### config.mk
export PLATFORM = ihp-sg13g2
export DESIGN_NAME = cic_interp_sequencer_flat
export DESIGN_NICKNAME = d
export VERILOG_FILES = /design/src/rtl/cic_interp_sequencer_if.sv /design/src/rtl/cic_interp_sequencer.sv /design/src/flat_wrapper.sv
export SDC_FILE = /design/constraint.sdc
export NUM_CORES = 1
export LEC_CHECK = 0
export BUFFER_PORTS_ARGS = -buffer_cell sg13g2_buf_4
export CORE_AREA = 18 18 130 111
export DETAILED_ROUTE_END_ITERATION = 10
export DIE_AREA = 0 0 148 129
export PLACE_DENSITY = 0.95
export SLEW_MARGIN = 20
export SYNTH_ARGS = -nofsm -noshare
export SYNTH_HDL_FRONTEND = slang
export SYNTH_SLANG_ARGS = --single-unit
### constraint.sdc
create_clock -name out_clk -period 2.4 [get_ports out_clk]
set_input_delay 0.36 -clock out_clk [delete_from_list [all_inputs] [get_ports out_clk]]
set_output_delay 0.36 -clock out_clk [all_outputs]
set_load 0.02 [all_outputs]
### src/rtl/cic_interp_sequencer_if.sv
// Upstream sample stream into the CIC interpolator sequencer.
// Valid/ready handshake; a sample moves on an edge with both high.
interface cic_interp_sequencer_if #(
  parameter int ISZ = 16
);
  logic signed [ISZ-1:0] s_data;
  logic                  s_valid;
  logic                  s_ready;

  modport master (
    output s_data,
    output s_valid,
    input  s_ready
  );

  modport slave (
    input  s_data,
    input  s_valid,
    output s_ready
  );
endinterface

### src/rtl/cic_interp_sequencer.sv
// Output-rate sequencer for the CIC interpolator: 1-in-R strobe,
// zero stuffing on underrun, zero flush of the chain on stop.
module cic_interp_sequencer #(
  parameter int ISZ           = 16,
  parameter int RSZ           = 8,
  parameter int FLUSH_SAMPLES = 4,
  parameter int CNT_SZ        = 16
) (
  input  logic                  out_clk,
  input  logic                  reset,
  input  logic                  enable,
  input  logic [RSZ-1:0]        ratio,
  cic_interp_sequencer_if.slave s,
  output logic                  cic_reset,
  output logic                  cic_in_clk,
  output logic signed [ISZ-1:0] cic_in,
  output logic                  running,
  output logic                  underrun,
  output logic [CNT_SZ-1:0]     underrun_cnt
);

  localparam int PW = RSZ + 1;
  localparam int FW = $clog2(FLUSH_SAMPLES + 1);

  typedef enum logic [1:0] {
    S_IDLE,
    S_PRIME,
    S_RUN,
    S_FLUSH
  } state_t;

  state_t                r_state;
  logic [PW-1:0]         r_ratio_q;
  logic [PW-1:0]         r_phase;
  logic [FW-1:0]         r_flush_cnt;
  logic                  r_cic_reset;
  logic                  r_strobe;
  logic signed [ISZ-1:0] r_cic_in;
  logic                  r_underrun;
  logic [CNT_SZ-1:0]     r_cnt;

  logic                  w_slot;
  logic                  w_wrap;
  logic [PW-1:0]         w_phase_nxt;
  logic [PW-1:0]         w_eff_ratio;
  logic                  w_flush_done;

  assign w_slot       = (r_phase == '0);
  assign w_wrap       = (r_phase == r_ratio_q - PW'(1));
  assign w_phase_nxt  = w_wrap ? '0 : r_phase + PW'(1);
  assign w_eff_ratio  = (ratio == '0) ? PW'(1 << RSZ)
                                      : {1'b0, ratio};
  assign w_flush_done = (r_flush_cnt == FW'(FLUSH_SAMPLES));

  // stop has priority over the handshake at a slot edge
  assign s.s_ready    = (r_state == S_RUN) && w_slot && enable;

  assign cic_reset    = r_cic_reset;
  assign cic_in_clk   = r_strobe;
  assign cic_in       = r_cic_in;
  assign running      = (r_state != S_IDLE);
  assign underrun     = r_underrun;
  assign underrun_cnt = r_cnt;

  // sequencer FSM, phase counter and all registered outputs
  always_ff @(posedge out_clk) begin
    if (reset) begin
      r_state     <= S_IDLE;
      r_ratio_q   <= '0;
      r_phase     <= '0;
      r_flush_cnt <= '0;
      r_cic_reset <= 1'b1;
      r_strobe    <= 1'b0;
      r_cic_in    <= '0;
      r_underrun  <= 1'b0;
      r_cnt       <= '0;
    end else begin
      r_strobe   <= 1'b0;
      r_underrun <= 1'b0;
      unique case (r_state)
        S_IDLE: begin
          r_cic_reset <= 1'b1;
          r_phase     <= '0;
          if (enable) begin
            r_state     <= S_PRIME;
            r_ratio_q   <= w_eff_ratio;
            r_cic_reset <= 1'b0;
          end
        end
        S_PRIME: begin
          r_phase <= '0;
          r_state <= S_RUN;
        end
        S_RUN: begin
          r_phase <= w_phase_nxt;
          if (w_slot) begin
            r_strobe <= 1'b1;
            if (!enable) begin
              r_cic_in    <= '0;
              r_flush_cnt <= FW'(1);
              r_state     <= S_FLUSH;
            end else if (s.s_valid) begin
              r_cic_in <= s.s_data;
            end else begin
              r_cic_in   <= '0;
              r_underrun <= 1'b1;
              if (!(&r_cnt)) r_cnt <= r_cnt + CNT_SZ'(1);
            end
          end
        end
        S_FLUSH: begin
          r_phase <= w_phase_nxt;
          if (w_slot) begin
            if (w_flush_done) begin
              r_state     <= S_IDLE;
              r_cic_reset <= 1'b1;
              r_phase     <= '0;
            end else begin
              r_strobe    <= 1'b1;
              r_cic_in    <= '0;
              r_flush_cnt <= r_flush_cnt + FW'(1);
            end
          end
        end
        default: r_state <= S_IDLE;
      endcase
    end
  end

endmodule
### src/flat_wrapper.sv
// flat-port wrapper written by rule: the top's interface ports become plain ports
module cic_interp_sequencer_flat 
#(
  parameter int ISZ           = 16,
  parameter int RSZ           = 8,
  parameter int FLUSH_SAMPLES = 4,
  parameter int CNT_SZ        = 16
)
  (out_clk, reset, enable, ratio, cic_reset, cic_in_clk, cic_in, running, underrun, underrun_cnt, s_s_data, s_s_valid, s_s_ready);
  cic_interp_sequencer_if #(.ISZ(ISZ)) s_i ();
  input  logic out_clk;
  input  logic reset;
  input  logic enable;
  input  logic [RSZ-1:0] ratio;
  output logic cic_reset;
  output logic cic_in_clk;
  output logic signed [ISZ-1:0] cic_in;
  output logic running;
  output logic underrun;
  output logic [CNT_SZ-1:0] underrun_cnt;
  input wire logic [$bits(s_i.s_data)-1:0] s_s_data;
  input wire logic [$bits(s_i.s_valid)-1:0] s_s_valid;
  output wire logic [$bits(s_i.s_ready)-1:0] s_s_ready;
  assign s_i.s_data = s_s_data;
  assign s_i.s_valid = s_s_valid;
  assign s_s_ready = s_i.s_ready;
  cic_interp_sequencer #(.ISZ(ISZ), .RSZ(RSZ), .FLUSH_SAMPLES(FLUSH_SAMPLES), .CNT_SZ(CNT_SZ)) u_core (.out_clk(out_clk), .reset(reset), .enable(enable), .ratio(ratio), .s(s_i), .cic_reset(cic_reset), .cic_in_clk(cic_in_clk), .cic_in(cic_in), .running(running), .underrun(underrun), .underrun_cnt(underrun_cnt));
endmodule
==> flow_metrics.tcl, run 1 <==
set metrics [dict create \
    status "complete, but fails checks" \
    violations "fanout limit" \
    dieArea_um2 19090 \
    yosysUniqueCellTypes 35 \
    htree_levels 4 \
    rsz0062_at_grt "no" \
    final_max_slew_viol_count 0 \
    drv_fanout 1 \
    grt_pass1_wl_um 18890 \
    ys.warnings.count 1 \
    power_leakage_uw 0.2100 \
    setup_tns_ns 0 \
    critPathRequiredTime_ns 2.04 \
    clock_latency_ns 0.33 \
    max_freq_mhz 573.0 \
    die_x_um 148 \
    cts.path.max_buffers 2 \
    n_tap_cell 0 \
    endpoint "s_s_ready" \
    wl_metal3_um 4566 \
    critical_path_class "reg2out" \
    ff2ff_setup_slack_ns 0.72 \
    grt_pass1_vias 2971 \
    fin_ws_ns 0.6549 \
    numCtsBuffers 17 \
    io_pins 65 \
    drt-initial-drc-count 260 \
    synth_cells 369 \
    rr_endpoint "u_core.underrun_cnt[5]" \
    place_ws_ns 0.7614 \
    ys.flop_type "dfrbpq_1" \
    total_power_uw 2326 \
    ir_worst_vdd_v 0.005596 \
    cp_cell_sequence "nor3_2 > nand4_1 > nor2_1 > buf_4" \
    drv_cap 0 \
    critPathLaunchType "flip-flop" \
    rr_startpoint "u_core.r_phase[4]" \
    core_area_um2 10100 \
    portBuffers 64 \
    routed_wirelength_um 11790 \
    max_stage_delay_ns 0.41 \
    cts_tree "done" \
    cts.reportedPaths.clkPinSlew_ns 0.03 \
    synth_area_um2 5810 \
    critPathArrivalTime_ns 1.39 \
    synth.ff_latch_count 58 \
    power_density_nw_per_um2 307.9 \
    antenna_found_initial 0 \
    num_rows 24 \
    holdPathStages 2 \
    hold_viol_final 0 \
    finalCriticalPeriod_ns 1.745 \
    end_kind "output port" \
    routedLengthmetal2_um 6706 \
    dr.pass1.iters 4 \
    crit_start "u_core.r_phase[4]" \
    metal4WireLength_um 513 \
    antenna_left 0 \
    tightest_slew_ns 0.4357 \
    syn2layout_area_growth_pct 30.08 \
    wl_per_cell_um 22.89 \
    fin_skew_ns 0.003439 \
    clock_sinks 58 \
    hold_path.class "in2reg" \
    slowest_stage "nand4_1" \
    cts_resized 0 \
    ctsHoldBuffers 0 \
    initial_core_util 0.5751 \
    crit_fanout 7 \
    grt_usage 0.08873 \
    nets 539 \
    grt_max_degree 17 \
    period_share 0.7271 \
    slew_headroom 0.8262 \
    setup_viol 0 \
    drc 0 \
    viasPerCell 5.909 \
    post-cts-setup-buffers 0 \
    gp_congestion 0.5107 \
    final_core_util 0.7480 \
    vias 3043 \
    ys_seq_area_frac 0.4891 \
    grt_overflow 0 \
    die_y_um 129 \
    layout-drive-gt1-share 0.1709 \
    diodes 0 \
    root_buffer "buf_4" \
    r2r_cells 6 \
    avgSynthCellArea_um2 15.74 \
    hpwl_um 9026 \
]
==> cells in the mapped netlist (all sizes together), types with 7 or more instances <==
| cell type | n | area (um2) |
|---|---|---|
| dfrbpq | 58 | 2841 |
| a21oi | 45 | 408.2 |
| nand2 | 45 | 326.6 |
| nand3 | 30 | 272.2 |
| buf | 25 | 215.9 |
| nor2 | 25 | 188.7 |
| nor3 | 20 | 188.7 |
| inv | 15 | 81.65 |
| nor2b | 14 | 127.0 |
| mux2 | 11 | 199.6 |
| o21ai | 11 | 99.79 |
| nor4 | 9 | 119.8 |
| and4 | 7 | 101.6 |
| nand2b | 7 | 63.50 |
| nand4 | 7 | 76.20 |
==> logic make-up (layout without fill, tap and decap cells) <==
| group | count (synthesis) | in the layout | share of synthesized area |
|---|---|---|---|
| simple gates | 185 | 185 | 0.2942 |
| compound gates | 65 | 65 | 0.1074 |
| flops | 58 | 58 | 0.4891 |
| buf+inv | 40 | 129 | 0.05122 |
| mux | 11 | 11 | 0.03435 |
| xor+xnor | 9 | 9 | 0.02249 |
| other cells | 1 | 58 | 0.001249 |
==> state kept, by name (all words and copies together), names as in the netlist <==
| register | flops |
|---|---|
| u_core.cic_in | 16 |
| u_core.r_phase | 9 |
| u_core.underrun | 1 |
| u_core.cic_reset | 1 |
| u_core.underrun_cnt | 16 |
| u_core.r_flush_cnt | 3 |
| u_core.cic_in_clk | 1 |
| u_core.r_state | 2 |
| u_core.r_ratio_q | 9 |
==> area by class of cell <==
cell class              instances  area [um2]
multi-input cells             270        2664
clock inverters                 6       32.66
flip-flops and latches         58        2841
clock buffers                  17       391.9
repair buffers                 91        1125
inverters                      15       81.65
fillers                       448        2546
tie cells                      58       420.9
==> per-layer routing <==
layer   GRT usage  share of wire  vias to the layer above
Metal1          -              -                     1558
Metal2     0.2492           0.57                     1371
Metal3     0.1229           0.39                      114
Metal4  0.0005030          0.044                        0
Metal5          0              0                        -
==> report_power, final <==
part	internal, uW	switching, uW
Sequential	1340	14.9
Combinational	73.8	108
Clock	508	287
==> through the flow <==
| step | instance area (um2) | cells | hold WS [ns] |
|---|---|---|---|
| after detailed placement | 7132 | 492 | 0.2919 |
| after floorplan | 6223 | 426 | 0.2879 |
| after global routing | 7557 | 515 | 0.1645 |
| after global placement | 7132 | 492 | 0.2810 |
| after CTS | 7557 | 515 | 0.1818 |
| final | 7557 | 515 | 0.1888 |
==> worst max-delay path: cells and delay by family, from the launching register on <==
kind          cells  cell delay [ns]
flops             1             0.23
simple gates      3             0.69
buf+inv           1             0.14
==> cells in the final DEF (no fill, tap or decap), types with 5 or more instances in the layout <==
cell type / count
nand3_1: 30
buf_1: 27
nand2_1: 45
inv_1: 21
nor3_1: 19
buf_8: 16
buf_4: 65
xnor2_1: 6
nor2_1: 23
nand2b_1: 7
o21ai_1: 11
dfrbpq_1: 58
nor4_1: 7
nand4_1: 7
tiehi: 58
and3_1: 5
and4_1: 7
and2_1: 5
nor2b_1: 14
mux2_1: 11
a21oi_1: 45
==> how the worst min path moves through the flow <==
stage                              startpoint                  end  slack, ns
after floorplan           u_core.r_ratio_q[8]  u_core.r_ratio_q[8]       0.29
after global placement       u_core.cic_in[3]     u_core.cic_in[3]       0.28
after detailed placement     u_core.cic_in[2]     u_core.cic_in[2]       0.29
after CTS                               reset     u_core.cic_in[0]       0.18
after global routing                    reset     u_core.cic_in[0]       0.16
final                                   reset     u_core.cic_in[3]       0.19
(Power assumes the default switching activity.)
==> inputs of run 2 (changes only) <==
ABC_AREA = 1   (was default)
CORE_AREA = 18 18 137 117   (was 18 18 130 111)
DIE_AREA = 0 0 155 135   (was 0 0 148 129)
PLACE_DENSITY = 0.87   (was 0.95)
clock period = 1.4 ns   (was 2.4 ns; I/O delays follow)
==> run 2 against run 1 <==
  * The flow finishes with violations (fanout limit, setup timing)
  * Sequential share of layout area decreased by 0.54 points
  * Via count increased by 0.16%
  * Wire length rose by 4.3%
  * Final area grew 1.8%
  * Setup slack got worse by 0.71 ns
  * Combinational power increased to 6.0 times the previous value
  * Flip-flop and latch count unchanged
  * Critical path depth increased by 7
  * Worst hold slack lost 0.13 ns
  * Count of clock-buffer cells in the layout unchanged
  * Final cell count grew 9.5%
  * Synthesized area down 4.5%
  * Critical path type is now reg2reg
  * Largest power group unchanged
==> flow_metrics.tcl, run 2 <==
set metrics [dict create \
    crit_fanout 7 \
    end_kind "flip-flop" \
    grt_usage 0.07780 \
    initial_core_util 0.4952 \
    fillers 532 \
    rsz0062_at_grt "yes" \
    hold_path.class "in2reg" \
    nets 588 \
    hold_end "u_core.r_ratio_q[1]" \
    swShare 0.2366 \
    setup_viol 8 \
    max_stage_delay_ns 0.21 \
    ys.flop_type "dfrbpq_1" \
    numCtsBuffers 17 \
    dieArea_um2 20930 \
    synth.top_cells.by_area "dfrbpq_1 (51%), a21oi_1 (6.7%), nor2_1 (6.5%)" \
    critPathLaunchType "flip-flop" \
    wl_per_cell_um 21.80 \
    violations "fanout limit, setup timing" \
    die_x_um 155 \
    slowest_stage "dfrbpq_2" \
    final_common_cell "buf_4" \
    portBuffers 64 \
    routedLengthmetal2_um 7085 \
    clock_latency_ns 0.33 \
    core_area_um2 11200 \
    critPathArrivalTime_ns 1.66 \
    fin_ws_ns -0.05802 \
    htree_levels 4 \
    ctsHoldBuffers 0 \
    wl_metal3_um 4356 \
    final_cell_mix "buf_4 (69), tiehi (58), dfrbpq_1 (52)" \
    viasPerCell 5.404 \
    p_clk_frac 0.267 \
    antenna_found_initial 0 \
    ys.warnings.count 1 \
    power_leakage_uw 0.2712 \
    synth_top_area_share 0.5121 \
    grt_max_degree 17 \
    fin_skew_ns 0.002597 \
    vias 3048 \
    metal4WireLength_um 855 \
    root_buffer "buf_4" \
    ir_worst_vdd_v 0.007389 \
    period_share 1.041 \
    cp_cell_sequence "nand2_2 > nor3_2 > nand4_1 > buf_2 > nor3_2 > nand4_1 > buf_4 > buf_4 > nand3_1 > nand2_1 > nor2_1" \
    status "complete, but fails checks" \
    die_y_um 135 \
    diodes 0 \
    p_switching_uw 1210 \
    num_rows 25 \
    drv_cap 0 \
    pwr-share-seq 0.520 \
    grt_overflow 0 \
    final_max_slew_viol_count 0 \
    rr_startpoint "u_core.underrun_cnt[0]" \
    max_freq_mhz 685.9 \
    layout-drive-gt1-share 0.2163 \
    critical_path_class "reg2reg" \
    slew_headroom 0.9041 \
    cts_tree "done" \
    synth_commonest_cells "dfrbpq_1 (58), nor2_1 (50), a21oi_1 (41), inv_1 (41), nand2_1 (34)" \
    n_tap_cell 0 \
    hold_viol_final 0 \
    tightest_slew_ns 0.2403 \
    yosysUniqueCellTypes 30 \
    ys_seq_area_frac 0.5121 \
    antenna_left 0 \
    crit_start "u_core.underrun_cnt[0]" \
    critPathRequiredTime_ns 1.60 \
    ff2ff_setup_slack_ns -0.06 \
    min_from "ratio[1]" \
    power_density_nw_per_um2 664.8 \
    synth.ff_latch_count 58 \
    yosysMostFrequentCell "dfrbpq_1" \
    io_pins 65 \
    routed_wirelength_um 12300 \
    synth_area_um2 5548 \
    final_core_util 0.6870 \
    drt-initial-drc-count 290 \
    holdPathStages 3 \
    drv_fanout 1 \
    syn2layout_area_growth_pct 38.72 \
    rr_endpoint "u_core.underrun_cnt[0]" \
    p_int_uw 3906 \
    grt_pass1_vias 2854 \
    whs_ns 0.06051 \
    p_comb_frac 0.213 \
    synth_cells 375 \
    synth_area_leader_cell "dfrbpq_1" \
    r2r_cells 11 \
    dr.pass1.iters 4 \
    gp_congestion 0.4880 \
    grt_pass1_wl_um 18140 \
    cts.path.max_buffers 2 \
    avgSynthCellArea_um2 14.80 \
    clock_sinks 58 \
    finalCriticalPeriod_ns 1.458 \
    drc 0 \
    hpwl_um 8809 \
    cts.reportedPaths.clkPinSlew_ns 0.03 \
]
## run 2: cell types whose count changed after synthesis, sizes merged, moves of 10 or more
| cell | before | now |
|---|---|---|
| inv | 15 | 44 |
| nor2 | 25 | 54 |
| nor2b | 14 | 27 |
| nor3 | 20 | 32 |
| buf | 25 | 14 |
| mux2 | 11 | 0 |
| nand3 | 30 | 20 |
## run 2: power groups by stage
stage	sequential (uW)	clock (uW)	combinational (uW)
global placement	2670	0	983
finish	2660	1370	1090
detailed placement	2680	0	1020
floorplan	2730	0	555
CTS	2660	1390	1040
global route	2680	1470	1210
## run 2: logic make-up after synthesis
family	synth area share
AND/OR/NAND/NOR	0.2956
flip-flops	0.5121
buffers and inverters	0.06769
AO/OA/AOI/OAI	0.09450
XOR/XNOR	0.02878
other	0.001308
## run 2: what timing repair did
action | in CTS | in global routing
resized for setup | 0 | 20
endpoints found under the setup margin | 7 | 39
cloned | 0 | 0
pin swaps | 1 | 12
setup buffers | 4 | 31
## run 2: worst max-delay path, delay by kind of cell (launching register included)
family,cells,cell delay (ns)
buffers and inverters,3,0.35
flip-flops,1,0.21
AND/OR/NAND/NOR,8,0.77
## run 2: stage by stage
| step | power [uW] | setup WS (ns) | instances | setup TNS [ns] | area [um2] |
|---|---|---|---|---|---|
| finish | 5116 | -0.05802 | 564 | -0.1782 | 7697 |
| global route | 5357 | -0.1599 | 564 | -1.546 | 7697 |
| CTS | 5088 | 0.01178 | 533 | 0 | 7401 |
| detailed placement | 3698 | -0.01227 | 506 | -0.02296 | 6947 |
| global placement | 3654 | 0.09403 | 506 | 0 | 6947 |
| floorplan | 3286 | 0.1476 | 432 | 0 | 5962 |
## run 2: final cells by class
class | count | area, um2 | area share
Sequential cell | 58 | 2852 | 0.3706
Multi-Input combinational cell | 258 | 2359 | 0.3065
Timing Repair Buffer | 123 | 1393 | 0.1810
Tie cell | 58 | 420.9 | 0.05469
Clock buffer | 17 | 391.9 | 0.05092
Inverter | 44 | 246.8 | 0.03206
Clock inverter | 6 | 32.66 | 0.004243
## run 2: layer usage
metal   up-vias  part of all wire  track usage
Metal4        0             0.070            0
Metal1     1585                 -            -
Metal5        -                 0            0
Metal2     1328              0.58       0.2211
Metal3      135              0.35       0.1055
## run 2: worst max-delay path by stage
stage / cells after the start / to / slack (ns)
floorplan: 10 / u_core.underrun_cnt[3] / 0.15
global placement: 10 / u_core.underrun_cnt[0] / 0.09
detailed placement: 10 / u_core.underrun_cnt[0] / -0.01
CTS: 10 / u_core.underrun_cnt[1] / 0.01
global route: 11 / u_core.underrun_cnt[0] / -0.16
finish: 11 / u_core.underrun_cnt[0] / -0.06
==> inputs of run 3 (changes only) <==
PLACE_DENSITY = 0.76   (was 0.87)
==> run 3 against run 2 <==
  * The flow still finishes with violations (fanout limit, setup timing)
  * Maximum frequency up 3.0%
  * Flip-flop and latch count unchanged
  * Non-clock buffer count down 13
  * Final area down 1.0%
  * First-iteration DRC count down 47%
  * Core utilization down 0.70 points
  * Largest power group unchanged
  * Highest routed layer unchanged
  * Total power about the same
  * Clock skew up 0.0024 ns
  * Worst hold slack worse by 0.013 ns
  * Die area unchanged
==> flow_metrics.tcl, run 3 (synthesized netlist as in run 2, its figures left out) <==
set metrics [dict create \
    syn2layout_area_growth_pct 37.31 \
    antenna_left 0 \
    dpl.cell_count 507 \
    drc 0 \
    status "complete, but fails checks" \
    nets 575 \
    n_tap_cell 0 \
    end_kind "flip-flop" \
    drv_cap 0 \
    p_comb_frac 0.215 \
    final_core_util 0.6800 \
    grt_pass1_wl_um 17340 \
    total_power_uw 5116 \
    routed_wirelength_um 11000 \
    root_buffer "buf_4" \
    rsz0062_at_grt "yes" \
    layout-drive-gt1-share 0.2232 \
    cts.reportedPaths.clkPinSlew_ns 0.03 \
    multi_input_area_um2 2384 \
    max_freq_mhz 706.6 \
    dieArea_um2 20930 \
    hpwl_um 8364 \
    seqCellArea_um2 2850 \
    diodes 0 \
    r2r_cells 11 \
    place_area_um2 6947 \
    swShare 0.2345 \
    final_common_cell "buf_4" \
    critPathLaunchType "flip-flop" \
    grt_max_degree 17 \
    final_max_slew_viol_count 0 \
    die_y_um 135 \
    place_ws_ns -0.02373 \
    cts.path.max_buffers 2 \
    holdPathStages 2 \
    gp_congestion 0.4916 \
    critical_path_class "reg2reg" \
    violations "fanout limit, setup timing" \
    fin_ws_ns -0.01523 \
    cts_tree "done" \
    slew_headroom 0.9115 \
    p_switching_uw 1200 \
    clock_sinks 58 \
    cp_cell_sequence "nand2_2 > nor3_2 > nand4_1 > buf_2 > nor3_2 > nand4_1 > buf_2 > buf_1 > nand3_1 > nand2_1 > nor2_1" \
    design_area_um2 7619 \
    antenna_found_initial 0 \
    hold_viol_final 0 \
    core_area_um2 11200 \
    p_int_uw 3916 \
    slowest_stage "dfrbpq_2" \
    vias 2878 \
    final_cells 551 \
    ctsHoldBuffers 0 \
    numCtsBuffers 17 \
    grt_overflow 0 \
    num_rows 25 \
    crit_fanout 4 \
    power_density_nw_per_um2 671.5 \
    io_pins 65 \
    power_leakage_uw 0.2715 \
    viasPerCell 5.223 \
    critPathArrivalTime_ns 1.61 \
    drt-initial-drc-count 155 \
    final_cell_mix "buf_4 (66), tiehi (58), dfrbpq_1 (53)" \
    hold_path.class "in2reg" \
    fillers 559 \
    clock_latency_ns 0.32 \
    finalCriticalPeriod_ns 1.415 \
    dr.pass1.iters 4 \
    grt_usage 0.07381 \
    max_stage_delay_ns 0.19 \
    setup_viol 2 \
    initial_core_util 0.4952 \
    ir_worst_vdd_v 0.01229 \
    pwr-share-seq 0.520 \
    period_share 1.011 \
    drv_fanout 1 \
    grt_pass1_vias 2916 \
    critPathRequiredTime_ns 1.60 \
    portBuffers 64 \
    tightest_slew_ns 0.2220 \
    p_clk_frac 0.265 \
    htree_levels 4 \
    fin_skew_ns 0.005040 \
    wl_per_cell_um 19.97 \
    die_x_um 155 \
]
run 3: cell count changes in the layout (fill, tap and decap cells not counted), moves of 2 or more:
cell     delta
nor2_2      +3
buf_1      -11
nor2_1      -3
nand2_1     -2
nand2_2     +2
buf_4       -3
run 3: worst paths after layout:
check | from | to | slack (ns)
max | u_core.underrun_cnt[1] | u_core.underrun_cnt[7] | -0.02
min | reset | u_core.underrun_cnt[15] | 0.05
min reg2reg | u_core.underrun_cnt[1] | u_core.underrun_cnt[1] | 0.30
max reg2reg | u_core.underrun_cnt[1] | u_core.underrun_cnt[7] | -0.02
run 3: area by class of cell:
class / count / area share
clock inverter: 6 / 0.004287
timing repair buffer: 110 / 0.1698
clock buffer: 17 / 0.05144
tie: 58 / 0.05525
inverter: 44 / 0.03215
sequential: 58 / 0.3741
multi-input combinational: 258 / 0.3129
run 3: worst max-delay path: cells and delay by family, from the launching register on:
family	cells	cell delay [ns]
and+or+nand+nor	8	0.76
buffers and inverters	3	0.34
DFF	1	0.19
run 3: through the flow:
step	setup TNS, ns	hold slack [ns]
4_1_cts	0	0.02791
5_1_grt	-1.855	0.01319
3_5_place_dp	-0.05152	0.3057
2_1_floorplan	0	0.2779
3_3_place_gp	0	0.2931
6_report	-0.01655	0.04748
run 3: layer usage:
metal | part of all wire | GRT usage | up-vias | wire, um
Metal1 | - | - | 1555 | -
Metal4 | 0.022 | 0 | 0 | 242
Metal5 | 0 | 0 | - | 0
Metal3 | 0.40 | 0.1099 | 51 | 4404
Metal2 | 0.58 | 0.1967 | 1272 | 6353
run 3: power by group through the flow:
stage          combinational (uW)  sequential [uW]  clock, uW
4_1_cts                      1020             2660       1390
3_3_place_gp                  991             2670          0
6_report                     1100             2660       1350
2_1_floorplan                 555             2730          0
5_1_grt                      1220             2680       1470
3_5_place_dp                 1010             2680          0
run 3: repair_timing:
item | 4_1_cts | 5_1_grt
endpoints found under the setup margin | 12 | 25
gates resized for setup | 0 | 22
setup buffers | 4 | 20
pin swaps | 1 | 15
gates cloned | 0 | 0
